`config.mk`:
```
export PLATFORM = asap7
export DESIGN_NAME = pe_chain_ctrl
export DESIGN_NICKNAME = d
export VERILOG_FILES = /design/src/rtl/pe_ctrl_pkg.sv /design/src/rtl/valid_delay_line.sv /design/src/rtl/pe_chain_ctrl.sv
export SDC_FILE = /design/constraint.sdc
export NUM_CORES = 1
export LEC_CHECK = 0
export BUFFER_PORTS_ARGS = -buffer_cell BUFx3_ASAP7_75t_R
export CAP_MARGIN = 20
export CORE_UTILIZATION = 45
export CORNER = BC
export DETAILED_ROUTE_END_ITERATION = 16
export PLACE_DENSITY = 0.67
export SYNTH_ARGS = -nofsm -noshare
export SYNTH_HDL_FRONTEND = slang
export SYNTH_SLANG_ARGS = --single-unit
```
`constraint.sdc`:
```
# times in ps, capacitances in fF
create_clock -name clk -period 390 [get_ports clk]
set_input_delay 58.5 -clock clk [delete_from_list [all_inputs] [get_ports clk]]
set_output_delay 58.5 -clock clk [all_outputs]
set_load 1 [all_outputs]
```
`src/rtl/pe_ctrl_pkg.sv`:
```
// Shared types for the PE chain sequencer: FSM state encoding and the
// default chain pipeline depth.
package pe_ctrl_pkg;

    typedef enum logic [2:0] {
        IDLE,
        LOAD_W,
        STREAM,
        DRAIN,
        DONE
    } state_e;

    localparam int DEF_NUM_PE = 8;
    localparam int DEF_PE_LAT = 2;
    localparam int D          = DEF_NUM_PE * DEF_PE_LAT;

    // Valid-pipe depth equals the end-to-end latency of the PE chain.
    function automatic int pipe_depth(input int num_pe, input int pe_lat);
        return num_pe * pe_lat;
    endfunction

endpackage

```
`src/rtl/valid_delay_line.sv`:
```
// DEPTH-stage valid shift register with synchronous clear. any_valid reports
// whether any valid bit is still in the line on the next cycle.
module valid_delay_line #(
    parameter int DEPTH = 16
) (
    input  logic clk,
    input  logic rst_n,
    input  logic clr,
    input  logic din,
    output logic dout,
    output logic any_valid
);

    logic [DEPTH-1:0] pipe_q, pipe_d;

    always_comb begin
        pipe_d = '0;
        if (!clr) begin
            pipe_d = DEPTH'({pipe_q, din});
        end
    end

    always_ff @(posedge clk or negedge rst_n) begin
        if (!rst_n) begin
            pipe_q <= '0;
        end else begin
            pipe_q <= pipe_d;
        end
    end

    assign dout      = pipe_q[DEPTH-1];
    // Looks at next-cycle contents so the owner can retire on the final output.
    assign any_valid = |pipe_d;

endmodule

```
`src/rtl/pe_chain_ctrl.sv`:
```
// Job sequencer for a weight-stationary PE chain: weight preload, activation
// streaming, output tracking. Optional PE_CTRL_PERF_CNT_EN adds perf_cycles.
module pe_chain_ctrl
    import pe_ctrl_pkg::*;
#(
    parameter int NUM_PE = DEF_NUM_PE,
    parameter int PE_LAT = DEF_PE_LAT,
    parameter int ADDR_W = 10,
    parameter int LEN_W  = 10
) (
    input  logic                      clk,
    input  logic                      rst_n,
    input  logic                      start,
    input  logic                      abort,
    input  logic [LEN_W-1:0]          cfg_len,
    input  logic [ADDR_W-1:0]         cfg_w_base,
    input  logic [ADDR_W-1:0]         cfg_a_base,
    output logic                      busy,
    output logic                      done,
    output logic                      w_rd_en,
    output logic [ADDR_W-1:0]         w_rd_addr,
    output logic                      w_load_en,
    output logic [$clog2(NUM_PE)-1:0] w_load_idx,
    output logic                      act_rd_en,
    output logic [ADDR_W-1:0]         act_rd_addr,
    output logic                      act_valid,
    output logic                      out_valid,
    output logic [LEN_W-1:0]          out_idx
`ifdef PE_CTRL_PERF_CNT_EN
    ,
    output logic [31:0]               perf_cycles
`endif
);

    localparam int DEPTH = pipe_depth(NUM_PE, PE_LAT);
    localparam int IDX_W = $clog2(NUM_PE);

    state_e             state_q, state_d;
    logic [LEN_W-1:0]   len_q, len_d;
    logic [ADDR_W-1:0]  a_base_q, a_base_d;
    logic [IDX_W-1:0]   w_cnt_q, w_cnt_d;
    logic [LEN_W-1:0]   a_cnt_q, a_cnt_d;
    logic               busy_q, busy_d;
    logic               done_q, done_d;
    logic               w_rd_en_q, w_rd_en_d;
    logic [ADDR_W-1:0]  w_rd_addr_q, w_rd_addr_d;
    logic               w_load_en_q, w_load_en_d;
    logic [IDX_W-1:0]   w_load_idx_q, w_load_idx_d;
    logic               act_rd_en_q, act_rd_en_d;
    logic [ADDR_W-1:0]  act_rd_addr_q, act_rd_addr_d;
    logic               act_valid_q, act_valid_d;
    logic [LEN_W-1:0]   out_idx_q, out_idx_d;
    logic               pipe_clr;
    logic               pipe_out;
    logic               pipe_any;

    valid_delay_line #(
        .DEPTH(DEPTH)
    ) u_vld_pipe (
        .clk      (clk),
        .rst_n    (rst_n),
        .clr      (pipe_clr),
        .din      (act_valid_q),
        .dout     (pipe_out),
        .any_valid(pipe_any)
    );

    always_comb begin
        state_d       = state_q;
        len_d         = len_q;
        a_base_d      = a_base_q;
        w_cnt_d       = w_cnt_q;
        a_cnt_d       = a_cnt_q;
        done_d        = 1'b0;
        w_rd_en_d     = 1'b0;
        w_rd_addr_d   = w_rd_addr_q;
        w_load_en_d   = w_rd_en_q;
        w_load_idx_d  = w_cnt_q;
        act_rd_en_d   = 1'b0;
        act_rd_addr_d = act_rd_addr_q;
        act_valid_d   = act_rd_en_q;
        out_idx_d     = pipe_out ? out_idx_q + LEN_W'(1) : out_idx_q;
        pipe_clr      = 1'b0;

        unique case (state_q)
            IDLE: begin
                if (start) begin
                    state_d     = LOAD_W;
                    len_d       = cfg_len;
                    a_base_d    = cfg_a_base;
                    w_cnt_d     = '0;
                    w_rd_en_d   = 1'b1;
                    w_rd_addr_d = cfg_w_base;
                    out_idx_d   = '0;
                end
            end
            LOAD_W: begin
                if (w_cnt_q == IDX_W'(NUM_PE - 1)) begin
                    if (len_q == '0) begin
                        state_d = DONE;
                        done_d  = 1'b1;
                    end else begin
                        state_d       = STREAM;
                        a_cnt_d       = '0;
                        act_rd_en_d   = 1'b1;
                        act_rd_addr_d = a_base_q;
                    end
                end else begin
                    w_cnt_d     = w_cnt_q + IDX_W'(1);
                    w_rd_en_d   = 1'b1;
                    w_rd_addr_d = w_rd_addr_q + ADDR_W'(1);
                end
            end
            STREAM: begin
                if (a_cnt_q == len_q - LEN_W'(1)) begin
                    state_d = DRAIN;
                end else begin
                    a_cnt_d       = a_cnt_q + LEN_W'(1);
                    act_rd_en_d   = 1'b1;
                    act_rd_addr_d = act_rd_addr_q + ADDR_W'(1);
                end
            end
            DRAIN: begin
                // Retire so that done lands the cycle after the last output.
                if (!pipe_any) begin
                    state_d = DONE;
                    done_d  = 1'b1;
                end
            end
            DONE: begin
                state_d = IDLE;
            end
            default: begin
                state_d = IDLE;
            end
        endcase

        if (abort && state_q != IDLE) begin
            state_d     = IDLE;
            done_d      = 1'b0;
            w_rd_en_d   = 1'b0;
            w_load_en_d = 1'b0;
            act_rd_en_d = 1'b0;
            act_valid_d = 1'b0;
            pipe_clr    = 1'b1;
        end

        busy_d = (state_d != IDLE);
    end

    always_ff @(posedge clk or negedge rst_n) begin
        if (!rst_n) begin
            state_q       <= IDLE;
            len_q         <= '0;
            a_base_q      <= '0;
            w_cnt_q       <= '0;
            a_cnt_q       <= '0;
            busy_q        <= 1'b0;
            done_q        <= 1'b0;
            w_rd_en_q     <= 1'b0;
            w_rd_addr_q   <= '0;
            w_load_en_q   <= 1'b0;
            w_load_idx_q  <= '0;
            act_rd_en_q   <= 1'b0;
            act_rd_addr_q <= '0;
            act_valid_q   <= 1'b0;
            out_idx_q     <= '0;
        end else begin
            state_q       <= state_d;
            len_q         <= len_d;
            a_base_q      <= a_base_d;
            w_cnt_q       <= w_cnt_d;
            a_cnt_q       <= a_cnt_d;
            busy_q        <= busy_d;
            done_q        <= done_d;
            w_rd_en_q     <= w_rd_en_d;
            w_rd_addr_q   <= w_rd_addr_d;
            w_load_en_q   <= w_load_en_d;
            w_load_idx_q  <= w_load_idx_d;
            act_rd_en_q   <= act_rd_en_d;
            act_rd_addr_q <= act_rd_addr_d;
            act_valid_q   <= act_valid_d;
            out_idx_q     <= out_idx_d;
        end
    end

    assign busy        = busy_q;
    assign done        = done_q;
    assign w_rd_en     = w_rd_en_q;
    assign w_rd_addr   = w_rd_addr_q;
    assign w_load_en   = w_load_en_q;
    assign w_load_idx  = w_load_idx_q;
    assign act_rd_en   = act_rd_en_q;
    assign act_rd_addr = act_rd_addr_q;
    assign act_valid   = act_valid_q;
    assign out_valid   = pipe_out;
    assign out_idx     = out_idx_q;

`ifdef PE_CTRL_PERF_CNT_EN
    logic [31:0] perf_q, perf_d;

    always_comb begin
        perf_d = perf_q;
        if (state_q == IDLE && start) begin
            perf_d = '0;
        end else if (busy_q && perf_q != '1) begin
            perf_d = perf_q + 32'd1;
        end
    end

    always_ff @(posedge clk or negedge rst_n) begin
        if (!rst_n) begin
            perf_q <= '0;
        end else begin
            perf_q <= perf_d;
        end
    end

    assign perf_cycles = perf_q;
`endif

endmodule
```
==> results.rst, run 1 <==
.. list-table::
   :header-rows: 1

   * - Metric
     - Value
   * - Crit-path cells
     - AND5x2 > AND4x1 > AND3x1 > OR3x2 > AND5x2 > OAI21x1 > AO32x1
   * - Measured slew at the worst slew-check pin
     - 114.0 ps
   * - Crit path max fanout
     - 22
   * - Cells after DPL
     - 701
   * - Summed instance area of the synthesized netlist
     - 68.12 um2
   * - Number of vias after detailed routing
     - 4808
   * - Critical path's largest stage delay
     - 57 ps
   * - Ys Warns
     - 1
   * - Distinct cells, synth
     - 32
   * - Area of the die
     - 204.6 um2
   * - Post-CTS Setup Repair Bufs
     - 0
   * - R2R setup slack
     - 82 ps
   * - Worst-path clk slew
     - 24 ps
   * - Share of post-route cells with drive strength above 1
     - 24.40%
   * - Clock Skew
     - 4.199 ps
   * - RSZ-0062 raised after global routing
     - no
   * - Final Net Count
     - 656
   * - Headroom to the max-slew limit
     - 64.37%
   * - Post-synthesis share of cell area spent on and, or, nand and nor gates
     - 23.07%
   * - Total of flip-flops plus latches after synthesis
     - 90
   * - Pin count of the biggest net entering global routing
     - 49
   * - Via count of the first global-routing pass
     - 4577
   * - Total routed wire length on the M2 layer
     - 492 um
   * - Data arrival at the endpoint of the critical path
     - 353 ps
   * - Global-route wire length before repair
     - 2.160 mm
   * - Slowest cell on crit path
     - DFFASRHQNx1_ASAP7_75t_R
   * - Max frequency
     - 3.245 GHz
   * - Post-synthesis share of cell area spent on xor and xnor gates
     - 3.296%
   * - Main combinational cell family by area after synthesis
     - simple AND/OR/NAND/NOR gates
   * - IR Drop Worst-Case VDD
     - 4020 uV
   * - Number of hold-slack violations in the final timing report
     - 0
   * - Count of routing violations after the opening detailed-route iteration
     - 95
   * - RePlAce Congestion
     - 0.5611
   * - Number of buffers created by CTS
     - 9
   * - CP Capture Type
     - flip-flop
   * - Mapped Cells
     - 465
   * - Layout fillers
     - 785
   * - Number of cells on the worst reg-to-reg path
     - 7
   * - Non-Filler Instances
     - 717
   * - M4 wire length
     - 111 um
   * - Final count of pins violating max slew
     - 0
   * - Die X
     - 14.30 um
   * - HPWL Detailed
     - 937 um
   * - Placeable core region
     - 148.9 um2
   * - WL final
     - 1.296 mm
   * - Number of H-tree levels
     - 3
   * - Max-cap check violation count
     - 0
   * - Number of vias per cell
     - 6.706
   * - Clock root cell
     - BUFx4_ASAP7_75t_R
   * - Standby leakage power
     - 0.03802 uW
   * - Initial cell density of the core
     - 45.74%
   * - Kind of launch point of the worst setup path
     - flip-flop
   * - Die Height
     - 14.30 um
   * - Fraction of the mapped netlist area in compound gates
     - 16.93%
   * - Count of input and output buffers
     - 73
   * - Routed Antenna Nets
     - 0
   * - Number of stages on the worst hold path
     - 2
   * - M3 wire length
     - 640 um
   * - Sum Neg Setup Slack
     - 0 ps
   * - Hold/Removal Path Class
     - in -> reg
   * - Endpoint with the worst hold slack
     - a_base_q[0]
   * - Setup-violating endpoint count in the final report
     - 0
   * - Register area
     - 34.12 um2
   * - Gr usage total
     - 7.998%
   * - Worst R2R Start
     - len_q[3]
   * - Area delta synth->final
     - 20.95%
   * - Antenna diodes
     - 0
   * - Critical path data required time
     - 435 ps
   * - Final routed DRC violation total
     - 0
   * - Worst min-delay path startpoint
     - cfg_a_base[0]
   * - Multi-input gate area
     - 29.50 um2
   * - Grt total ovfl
     - 0
   * - Sink Count
     - 90
   * - Average size of a mapped cell
     - 0.1465 um2
   * - Clock tree buffer depth
     - 2
   * - Worst-Skew Late Latency
     - 50 ps
   * - Post-Route Hold Slack
     - 17.10 ps
   * - Count of hold-fix buffers inserted at cts
     - 0
   * - Detailed Routing Iterations Pass 1
     - 4
   * - Top-Level Pins
     - 74
   * - Fraction of the cycle the final worst path needs
     - 79.02%
   * - CTS resizes
     - 0
   * - Power per standard cell area
     - 16390 nW/um2
   * - Arithmetic-cell share of the synthesized area counting full adders, half adders and majority gates
     - 0%
   * - Minimum clock period
     - 308.2 ps
   * - Most frequent CP cell
     - AND5x2_ASAP7_75t_R
   * - Status
     - complete, no violations
   * - Post-route core utilization
     - 55.32%
   * - Destination of the worst register-to-register timing path
     - act_rd_addr[7]
   * - CTS tree
     - done
   * - Row count
     - 45
   * - Sequential-to-total area share from yosys stat
     - 50.09%
   * - Routed length per instance
     - 1.808 um
   * - Setup CP Type
     - reg -> reg
[report_power, final]
group          internal (uW)  switching [uW]
Clock                   86.2             137
Combinational            313             293
Sequential               416             106
[layout make-up]
| class | count | share of cell area [%] |
|---|---|---|
| Tap cell | 90 | 3.185 |
| Inverter | 65 | 3.451 |
| Tie cell | 90 | 4.778 |
| Multi-Input combinational cell | 289 | 35.80 |
| Clock buffer | 10 | 1.398 |
| Timing Repair Buffer | 77 | 8.459 |
| Sequential cell | 90 | 41.41 |
| Clock inverter | 6 | 1.522 |
[cell families after synthesis]
kind of cell / count (synthesis)
other: 1
buffers and inverters: 85
and+or+nand+nor: 167
xor gates and xnor gates: 14
DFF: 90
AOI/OAI and AO/OA: 108
[registers in the layout, indices dropped and copies added (netlist names)]
register,cells
a_base_q,10
a_cnt_q,10
act_rd_addr,10
act_rd_en,1
act_valid,1
busy,1
done,1
len_q,10
out_idx,10
state_q,2
u_vld_pipe.pipe_q,16
w_cnt_q,3
w_load_en,1
w_load_idx,3
w_rd_addr,10
w_rd_en,1
[worst max-delay path, delay by kind of cell (launching register included)]
family	cells	cell delay (ps)
flip-flops	1	57
AO/OA/AOI/OAI	2	81
AND/OR/NAND/NOR	5	158
[stage by stage]
step | setup slack (ps) | area (um2) | power [uW]
after CTS | 82.68 | 82.39 | 1356
final | 81.81 | 82.39 | 1351
after global placement | 92.62 | 79.67 | 1129
after detailed placement | 87.02 | 79.99 | 1137
after floorplan | 147.0 | 72.01 | 1001
after global routing | 69.81 | 82.39 | 1405
[how the worst max path moves through the flow]
stage               startpoint              to  slack, ps  cells past startpoint
floorplan             len_q[3]  act_rd_addr[5]        147                      8
global placement      len_q[3]  act_rd_addr[3]         93                      7
detailed placement    len_q[3]  act_rd_addr[3]         87                      7
CTS                   len_q[3]  act_rd_addr[3]         83                      7
global route          len_q[3]  act_rd_addr[3]         70                      7
finish                len_q[3]  act_rd_addr[7]         82                      7
[metal layers]
| metal | vias to the layer above | share of wire [%] | GRT usage, % |
|---|---|---|---|
| M1 | 1822 | - | - |
| M2 | 2652 | 38 | 17.70 |
| M3 | 278 | 49 | 15.90 |
| M4 | 56 | 8.6 | 2.447 |
| M5 | 0 | 3.9 | 3.169 |
| M6 | 0 | 0 | 0 |
| M7 | - | 0 | 0 |
[cell usage after synthesis]
library cell	number	area, um2
NAND2x1_ASAP7_75t_R	14	1.225
AOI21x1_ASAP7_75t_R	5	0.5832
OR3x1_ASAP7_75t_R	34	2.974
BUFx6f_ASAP7_75t_R	1	0.1458
AND4x1_ASAP7_75t_R	8	0.8165
OA21x2_ASAP7_75t_R	13	1.327
BUFx4f_ASAP7_75t_R	2	0.2333
OA22x2_ASAP7_75t_R	3	0.4374
AND5x1_ASAP7_75t_R	5	0.5832
DFFASRHQNx1_ASAP7_75t_R	90	34.12
AO22x1_ASAP7_75t_R	2	0.2624
AO32x1_ASAP7_75t_R	13	1.516
BUFx2_ASAP7_75t_R	17	1.239
NOR3x1_ASAP7_75t_R	2	0.3208
OA211x2_ASAP7_75t_R	5	0.5832
AND3x1_ASAP7_75t_R	26	2.274
AND2x2_ASAP7_75t_R	10	0.8748
OR2x2_ASAP7_75t_R	11	0.9623
NOR2x1_ASAP7_75t_R	37	3.237
XNOR2x2_ASAP7_75t_R	8	1.283
TIEHIx1_ASAP7_75t_R	1	0.04374
AOI22x1_ASAP7_75t_R	5	0.7290
XOR2x2_ASAP7_75t_R	6	0.9623
INVx1_ASAP7_75t_R	65	2.843
OR4x1_ASAP7_75t_R	15	1.531
OAI21x1_ASAP7_75t_R	19	2.216
AND4x2_ASAP7_75t_R	1	0.1166
AND5x2_ASAP7_75t_R	2	0.5832
OAI22x1_ASAP7_75t_R	2	0.2916
AO21x1_ASAP7_75t_R	41	3.587
OR5x1_ASAP7_75t_R	1	0.1166
OR3x2_ASAP7_75t_R	1	0.1021
[placed cells by master, fill, tap and decap left out, types with 2 or more instances in the layout]
cell	count
CKINVDCx5p33_ASAP7_75t_R	3
AND5x1_ASAP7_75t_R	5
XOR2x2_ASAP7_75t_R	6
XNOR2x2_ASAP7_75t_R	8
BUFx4_ASAP7_75t_R	9
AND2x2_ASAP7_75t_R	10
OR2x2_ASAP7_75t_R	11
INVx1_ASAP7_75t_R	65
OA22x2_ASAP7_75t_R	3
AO22x1_ASAP7_75t_R	2
AO32x1_ASAP7_75t_R	13
OA21x2_ASAP7_75t_R	13
OAI21x1_ASAP7_75t_R	19
AOI22x1_ASAP7_75t_R	5
BUFx3_ASAP7_75t_R	76
AO21x1_ASAP7_75t_R	41
NOR3x1_ASAP7_75t_R	2
AND4x1_ASAP7_75t_R	8
OAI22x1_ASAP7_75t_R	2
AOI21x1_ASAP7_75t_R	5
OR4x1_ASAP7_75t_R	15
DFFASRHQNx1_ASAP7_75t_R	90
INVx5_ASAP7_75t_R	2
AND3x1_ASAP7_75t_R	26
OR3x1_ASAP7_75t_R	34
TIEHIx1_ASAP7_75t_R	90
AND5x2_ASAP7_75t_R	2
NOR2x1_ASAP7_75t_R	37
NAND2x1_ASAP7_75t_R	14
OA211x2_ASAP7_75t_R	5
(Power assumes the default switching activity.)
==> inputs of run 2 (changes only) <==
- PLACE_DENSITY: 0.67 -> 0.69
- clock period: 390 -> 260 ps (I/O delays scaled with it)
==> run 2 against run 1 <==
Effect of this change: count of clock-buffer cells in the layout stayed put; via count is 3.1% higher; maximum frequency is 21% higher; largest power group unchanged; highest routed layer unchanged.
==> results.rst, run 2 (synthesized netlist as in run 1, its figures left out) <==
.. list-table::
   :header-rows: 1

   * - Metric
     - Value
   * - Status
     - complete, no violations
   * - Final Net Count
     - 688
   * - Placeable core region
     - 148.9 um2
   * - Post-layout instance area
     - 84.14 um2
   * - Hold/Removal Path Class
     - in -> reg
   * - Number of hold-slack violations in the final timing report
     - 0
   * - Number of cells on the worst reg-to-reg path
     - 8
   * - IR Drop Worst-Case VDD
     - 5062 uV
   * - WL final
     - 1.309 mm
   * - Worst R2R Start
     - len_q[2]
   * - Sink Count
     - 90
   * - Total routed wire length on the M2 layer
     - 493 um
   * - Non-Filler Instances
     - 749
   * - RePlAce Congestion
     - 0.5786
   * - Endpoint with the worst hold slack
     - w_rd_addr[1]
   * - Clock root cell
     - BUFx4_ASAP7_75t_R
   * - Global-route wire length before repair
     - 2.154 mm
   * - Detailed Routing Iterations Pass 1
     - 4
   * - Critical path data required time
     - 305 ps
   * - Die X
     - 14.30 um
   * - R2R setup slack
     - 5 ps
   * - Sum Neg Setup Slack
     - 0 ps
   * - Max-cap check violation count
     - 0
   * - Layout fillers
     - 800
   * - Standby leakage power
     - 0.03993 uW
   * - Routed Antenna Nets
     - 0
   * - Top-Level Pins
     - 74
   * - Final count of pins violating max slew
     - 0
   * - Number of buffers created by CTS
     - 9
   * - Setup CP Type
     - reg -> reg
   * - Fraction of the cycle the final worst path needs
     - 98.21%
   * - Flip-flop count of the largest register after layout
     - 16
   * - Grt total ovfl
     - 0
   * - Number of vias after detailed routing
     - 4956
   * - Count of routing violations after the opening detailed-route iteration
     - 101
   * - Worst min-delay path startpoint
     - cfg_w_base[1]
   * - M3 wire length
     - 656 um
   * - Gr usage total
     - 7.968%
   * - Most flop-heavy register
     - u_vld_pipe.pipe_q
   * - Power per standard cell area
     - 24330 nW/um2
   * - Via count of the first global-routing pass
     - 4681
   * - Setup-violating endpoint count in the final report
     - 0
   * - Kind of launch point of the worst setup path
     - flip-flop
   * - Post-Route Hold Slack
     - 1.836 ps
   * - CP Capture Type
     - flip-flop
   * - Dpl cell area
     - 80.83 um2
   * - Number of vias per cell
     - 6.617
   * - Worst-Skew Late Latency
     - 50 ps
   * - Cells after DPL
     - 712
   * - Data arrival at the endpoint of the critical path
     - 301 ps
   * - HPWL Detailed
     - 959.8 um
   * - Worst-path clk slew
     - 21 ps
   * - Pin count of the biggest net entering global routing
     - 51
   * - CTS tree
     - done
   * - Area of the die
     - 204.6 um2
   * - Max frequency
     - 3.916 GHz
   * - Die Height
     - 14.30 um
   * - Highest-count cells in the layout ignoring fill and taps
     - DFFASRHQNx1_ASAP7_75t_R (90), TIEHIx1_ASAP7_75t_R (90), BUFx3_ASAP7_75t_R (86)
   * - Antenna diodes
     - 0
   * - Number of H-tree levels
     - 3
   * - Headroom to the max-slew limit
     - 55.70%
   * - Row count
     - 45
   * - Area delta synth->final
     - 23.52%
   * - Clock tree buffer depth
     - 2
   * - Number of stages on the worst hold path
     - 3
   * - Clock Skew
     - 3.624 ps
   * - Crit path max fanout
     - 21
   * - Initial cell density of the core
     - 45.74%
   * - Measured slew at the worst slew-check pin
     - 141.8 ps
   * - M4 wire length
     - 113 um
   * - Final routed DRC violation total
     - 0
   * - Minimum clock period
     - 255.3 ps
   * - Destination of the worst register-to-register timing path
     - act_rd_addr[3]
   * - Count of input and output buffers
     - 73
   * - Share of post-route cells with drive strength above 1
     - 28.07%
   * - RSZ-0062 raised after global routing
     - no
   * - Routed length per instance
     - 1.748 um
run 2: cell types whose count changed in the layout (fill, tap and decap cells not counted):
cell                      delta
BUFx6f_ASAP7_75t_R           +2
BUFx3_ASAP7_75t_R           +10
BUFx4f_ASAP7_75t_R           +1
CKINVDCx5p33_ASAP7_75t_R     -3
INVx5_ASAP7_75t_R            +2
INVx4_ASAP7_75t_R            +1
BUFx2_ASAP7_75t_R           +20
BUFx16f_ASAP7_75t_R          -1
run 2: cell type report:
cell class                      instances  area (um2)  area share (%)
Clock buffer                           10       1.152           1.369
Clock inverter                          6      0.5832          0.6931
Inverter                               65       2.843           3.379
Multi-Input combinational cell        289       29.50           35.05
Sequential cell                        90       34.12           40.55
Tap cell                               90       2.624           3.119
Tie cell                               90       3.937           4.679
Timing Repair Buffer                  109       9.390           11.16
run 2: per-layer routing:
layer  share of wire (%)  global-route usage, %  vias to the layer above
M1                     -                      -                     1886
M2                    38                  17.09                     2746
M3                    50                  16.40                      277
M4                   8.6                  2.428                       47
M5                   3.5                  2.989                        0
M6                     0                      0                        0
M7                     0                      0                        -
run 2: power breakdown:
| part | internal (uW) | leakage, uW | switching [uW] | total, uW |
|---|---|---|---|---|
| sequential | 624 | 0.00976 | 152 | 776 |
| clock | 126 | 0.00137 | 195 | 322 |
| combinational | 495 | 0.0288 | 455 | 950 |
| total | 1240 | 0.0399 | 803 | 2050 |
run 2: worst max path at each step:
stage	slack, ps	end	startpoint	cells past startpoint
finish	5	act_rd_addr[3]	len_q[2]	8
global route	0.9	act_rd_addr[3]	len_q[2]	8
CTS	2	act_rd_addr[3]	len_q[2]	8
detailed placement	6	act_rd_addr[2]	len_q[2]	8
global placement	10	a_cnt_q[3]	len_q[2]	8
floorplan	17	act_rd_addr[5]	len_q[3]	8
run 2: repair_timing:
item,4_1_cts,5_1_grt
setup buffers,0,1
endpoints found under the hold margin,18,3
gates resized for setup,0,1
hold buffers,18,2
endpoints found under the setup margin,0,18
run 2: stage by stage:
stage          util, %  total power, uW  setup slack (ps)
6_report         56.50             2047             4.656
5_1_grt          56.50             2127            0.8632
4_1_cts          56.32             2051             2.359
3_5_place_dp     54.27             1728             6.354
3_3_place_gp     54.27             1718             10.08
2_1_floorplan        -             1502             17.04
run 2: worst max-delay path: stages, from the launching register on:
cell	delay, ps
DFFASRHQNx1_ASAP7_75t_R	53
AND5x2_ASAP7_75t_R	36
AND4x1_ASAP7_75t_R	32
AND3x1_ASAP7_75t_R	22
OR3x2_ASAP7_75t_R	17
BUFx4f_ASAP7_75t_R	21
OAI21x1_ASAP7_75t_R	15
BUFx6f_ASAP7_75t_R	20
AO32x1_ASAP7_75t_R	28
==> inputs of run 3 (changes only) <==
- ABC_AREA: unset -> 1
- PLACE_DENSITY: 0.69 -> 0.68
- SETUP_SLACK_MARGIN: unset -> 20.0
==> run 3 against run 2 <==
Effect of this change: synthesized cell count grew 28%; maximum frequency is 1.4% higher; sequential share of layout area decreased by 6.9 points; via count rose by 13%; worst hold slack improved by 1.2 ps; cell count up 21%; die area is 18% higher; largest cell class is now multi-input gates; critical endpoint is now act_rd_en.
==> results.rst, run 3 <==
.. list-table::
   :header-rows: 1

   * - Metric
     - Value
   * - Top-Level Pins
     - 74
   * - Gr usage total
     - 8.036%
   * - Ys Warns
     - 1
   * - Pin count of the biggest net entering global routing
     - 48
   * - RePlAce Congestion
     - 0.5246
   * - Area delta synth->final
     - 23.18%
   * - Status
     - complete, no violations
   * - Share of flip-flops with an asynchronous set or reset
     - 100.0%
   * - Distinct cells, synth
     - 35
   * - Post-route core utilization
     - 57.00%
   * - Average size of a mapped cell
     - 0.1379 um2
   * - Clock Skew
     - 3.303 ps
   * - Most common flop cell mapped by yosys
     - DFFASRHQNx1_ASAP7_75t_R
   * - Most common library cell in the layout ignoring fill and taps
     - BUFx3_ASAP7_75t_R
   * - Cell types occupying the most area after synthesis
     - DFFASRHQNx1_ASAP7_75t_R (41%), NAND2x1_ASAP7_75t_R (7.5%), OAI21x1_ASAP7_75t_R (5.4%)
   * - CTS tree
     - done
   * - Measured slew at the worst slew-check pin
     - 75.20 ps
   * - Number of hold-slack violations in the final timing report
     - 0
   * - Most common cell in the netlist
     - INVx1_ASAP7_75t_R
   * - Clock root cell
     - BUFx4_ASAP7_75t_R
   * - Setup CP Type
     - reg -> reg
   * - Number of vias after detailed routing
     - 5595
   * - Highest-count cells in the layout ignoring fill and taps
     - BUFx3_ASAP7_75t_R (102), INVx1_ASAP7_75t_R (94), DFFASRHQNx1_ASAP7_75t_R (90), TIEHIx1_ASAP7_75t_R (90), NAND2x1_ASAP7_75t_R (69)
   * - Clock tree buffer depth
     - 2
   * - Count of input and output buffers
     - 73
   * - Critical path data required time
     - 296 ps
   * - Final count of pins violating max slew
     - 0
   * - HPWL Detailed
     - 1.141 mm
   * - Placeable core region
     - 177.9 um2
   * - Register area
     - 34.12 um2
   * - Routed Antenna Nets
     - 0
   * - Area share of the leading cell type in the synthesized netlist
     - 41.45%
   * - Antenna diodes
     - 0
   * - Layout fillers
     - 931
   * - Via count of the first global-routing pass
     - 5409
   * - Headroom to the max-slew limit
     - 76.50%
   * - Routed length per instance
     - 1.705 um
   * - Mapped Cells
     - 597
   * - Largest area contributor in the synthesized netlist
     - DFFASRHQNx1_ASAP7_75t_R
   * - Fraction of the cycle the final worst path needs
     - 96.88%
   * - Share of post-route cells with drive strength above 1
     - 33.71%
   * - Area of the die
     - 241.0 um2
   * - Final routed DRC violation total
     - 0
   * - Power, Total
     - 2512 uW
   * - Total of flip-flops plus latches after synthesis
     - 90
   * - Multi-input gate area
     - 41.87 um2
   * - Data arrival at the endpoint of the critical path
     - 288 ps
   * - Grt total ovfl
     - 0
   * - Sequential-to-total area share from yosys stat
     - 41.45%
   * - Sum Neg Setup Slack
     - 0 ps
   * - Kind of launch point of the worst setup path
     - flip-flop
   * - Number of vias per cell
     - 6.182
   * - Worst-Skew Late Latency
     - 49 ps
   * - Initial cell density of the core
     - 46.27%
   * - Most common library cells after synthesis
     - INVx1_ASAP7_75t_R (98), DFFASRHQNx1_ASAP7_75t_R (90), NAND2x1_ASAP7_75t_R (71)
   * - RSZ-0062 raised after global routing
     - yes
   * - Crit path max fanout
     - 5
   * - Minimum clock period
     - 251.9 ps
   * - Die Height
     - 15.53 um
   * - CP Capture Type
     - flip-flop
   * - Power per standard cell area
     - 24770 nW/um2
   * - Hold/Removal Path Class
     - in -> async
   * - Most flop-heavy register
     - u_vld_pipe.pipe_q
   * - Max-cap check violation count
     - 0
   * - Number of H-tree levels
     - 3
   * - IR Drop Worst-Case VDD
     - 5917 uV
   * - Max frequency
     - 3.970 GHz
   * - Flip-flop count of the largest register after layout
     - 16
   * - Count of routing violations after the opening detailed-route iteration
     - 102
   * - Row count
     - 49
   * - Standby leakage power
     - 0.05562 uW
   * - Sink Count
     - 90
   * - Global-route wire length before repair
     - 2.561 mm
   * - Summed instance area of the synthesized netlist
     - 82.32 um2
   * - Final Net Count
     - 837
   * - Number of buffers created by CTS
     - 9
   * - Worst-path clk slew
     - 21 ps
   * - WL final
     - 1.543 mm
   * - Setup-violating endpoint count in the final report
     - 0
   * - Detailed Routing Iterations Pass 1
     - 4
   * - Die X
     - 15.53 um
==> run 3: final timing paths <==
path / startpoint / to / slack, ps / depth (start not counted)
setup / recovery: len_q[2] / act_rd_en / 8 / 10
hold / removal: rst_n / a_base_q[6] / 3 / 2
setup reg to reg: len_q[2] / act_rd_en / 8 / 10
hold reg to reg: w_cnt_q[2] / w_load_idx[2] / 37 / 1
max in group asynchronous: rst_n / u_vld_pipe.pipe_q[7] / 195 / 3
min in group clk: cfg_len[1] / len_q[1] / 3 / 2
==> run 3: through the flow <==
step / hold WS, ps / setup slack [ps] / instances / cell area (um2)
after global placement: 36.76 / 8.348 / 855 / 95.67
after floorplan: 22.10 / 3.530 / 686 / 86.37
after global routing: 0.7102 / 1.536 / 905 / 101.4
after detailed placement: 37.96 / 6.961 / 855 / 95.67
after CTS: 0.3651 / 10.29 / 897 / 100.6
final: 3.028 / 8.100 / 905 / 101.4
==> run 3: worst max-delay path, cell delays in order (launching register included) <==
cell,delay [ps]
DFFASRHQNx1_ASAP7_75t_R,51
NAND2x2_ASAP7_75t_R,27
NOR2x2_ASAP7_75t_R,20
NAND3x2_ASAP7_75t_R,18
XOR2x1_ASAP7_75t_R,23
NOR2x2_ASAP7_75t_R,14
NAND3x1_ASAP7_75t_R,17
OAI21x1_ASAP7_75t_R,19
BUFx6f_ASAP7_75t_R,22
NAND2x2_ASAP7_75t_R,9
AND2x2_ASAP7_75t_R,15
==> run 3: cells by family (layout without fill, tap and decap cells) <==
family                 after synthesis  count (layout)  synth area share [%]
other                                1              90               0.05313
flip-flops                          90              90                 41.45
buffers and inverters              127             248                 8.537
AND/OR/NAND/NOR                    227             227                 28.99
XOR/XNOR                            19              19                 3.719
AO/OA/AOI/OAI                      133             133                 17.25
==> run 3: what timing repair did <==
| action | CTS | global route |
|---|---|---|
| gates resized for setup | 16 | 2 |
| hold buffers | 13 | 3 |
| endpoints found under the setup margin | 24 | 21 |
| hold endpoints to repair | 31 | 3 |
| cloned | 4 | 0 |
| pin swaps | 12 | 8 |
| setup buffers | 10 | 5 |
==> run 3: final cells by class <==
class / instances / area share (%)
Multi-Input combinational cell: 379 / 41.29
Sequential cell: 90 / 33.64
Timing Repair Buffer: 131 / 11.83
Inverter: 102 / 4.558
Tie cell: 90 / 3.882
Tap cell: 98 / 2.818
Clock buffer: 11 / 1.366
Clock inverter: 4 / 0.6039
==> run 3: report_power, final <==
part | internal (uW) | switching (uW)
Combinational | 660 | 749
Clock | 147 | 190
Sequential | 639 | 126
Total | 1450 | 1070
==> run 3: per-layer routing <==
metal  vias to the layer above  wire length (um)  global-route usage, %
M3                         208               798                  16.53
M1                        2192                 -                      -
M4                          46               105                  2.143
M5                           0                47                  2.328
M2                        3149               592                  18.21
M6                           0                 0                      0
M7                           -                 0                      0
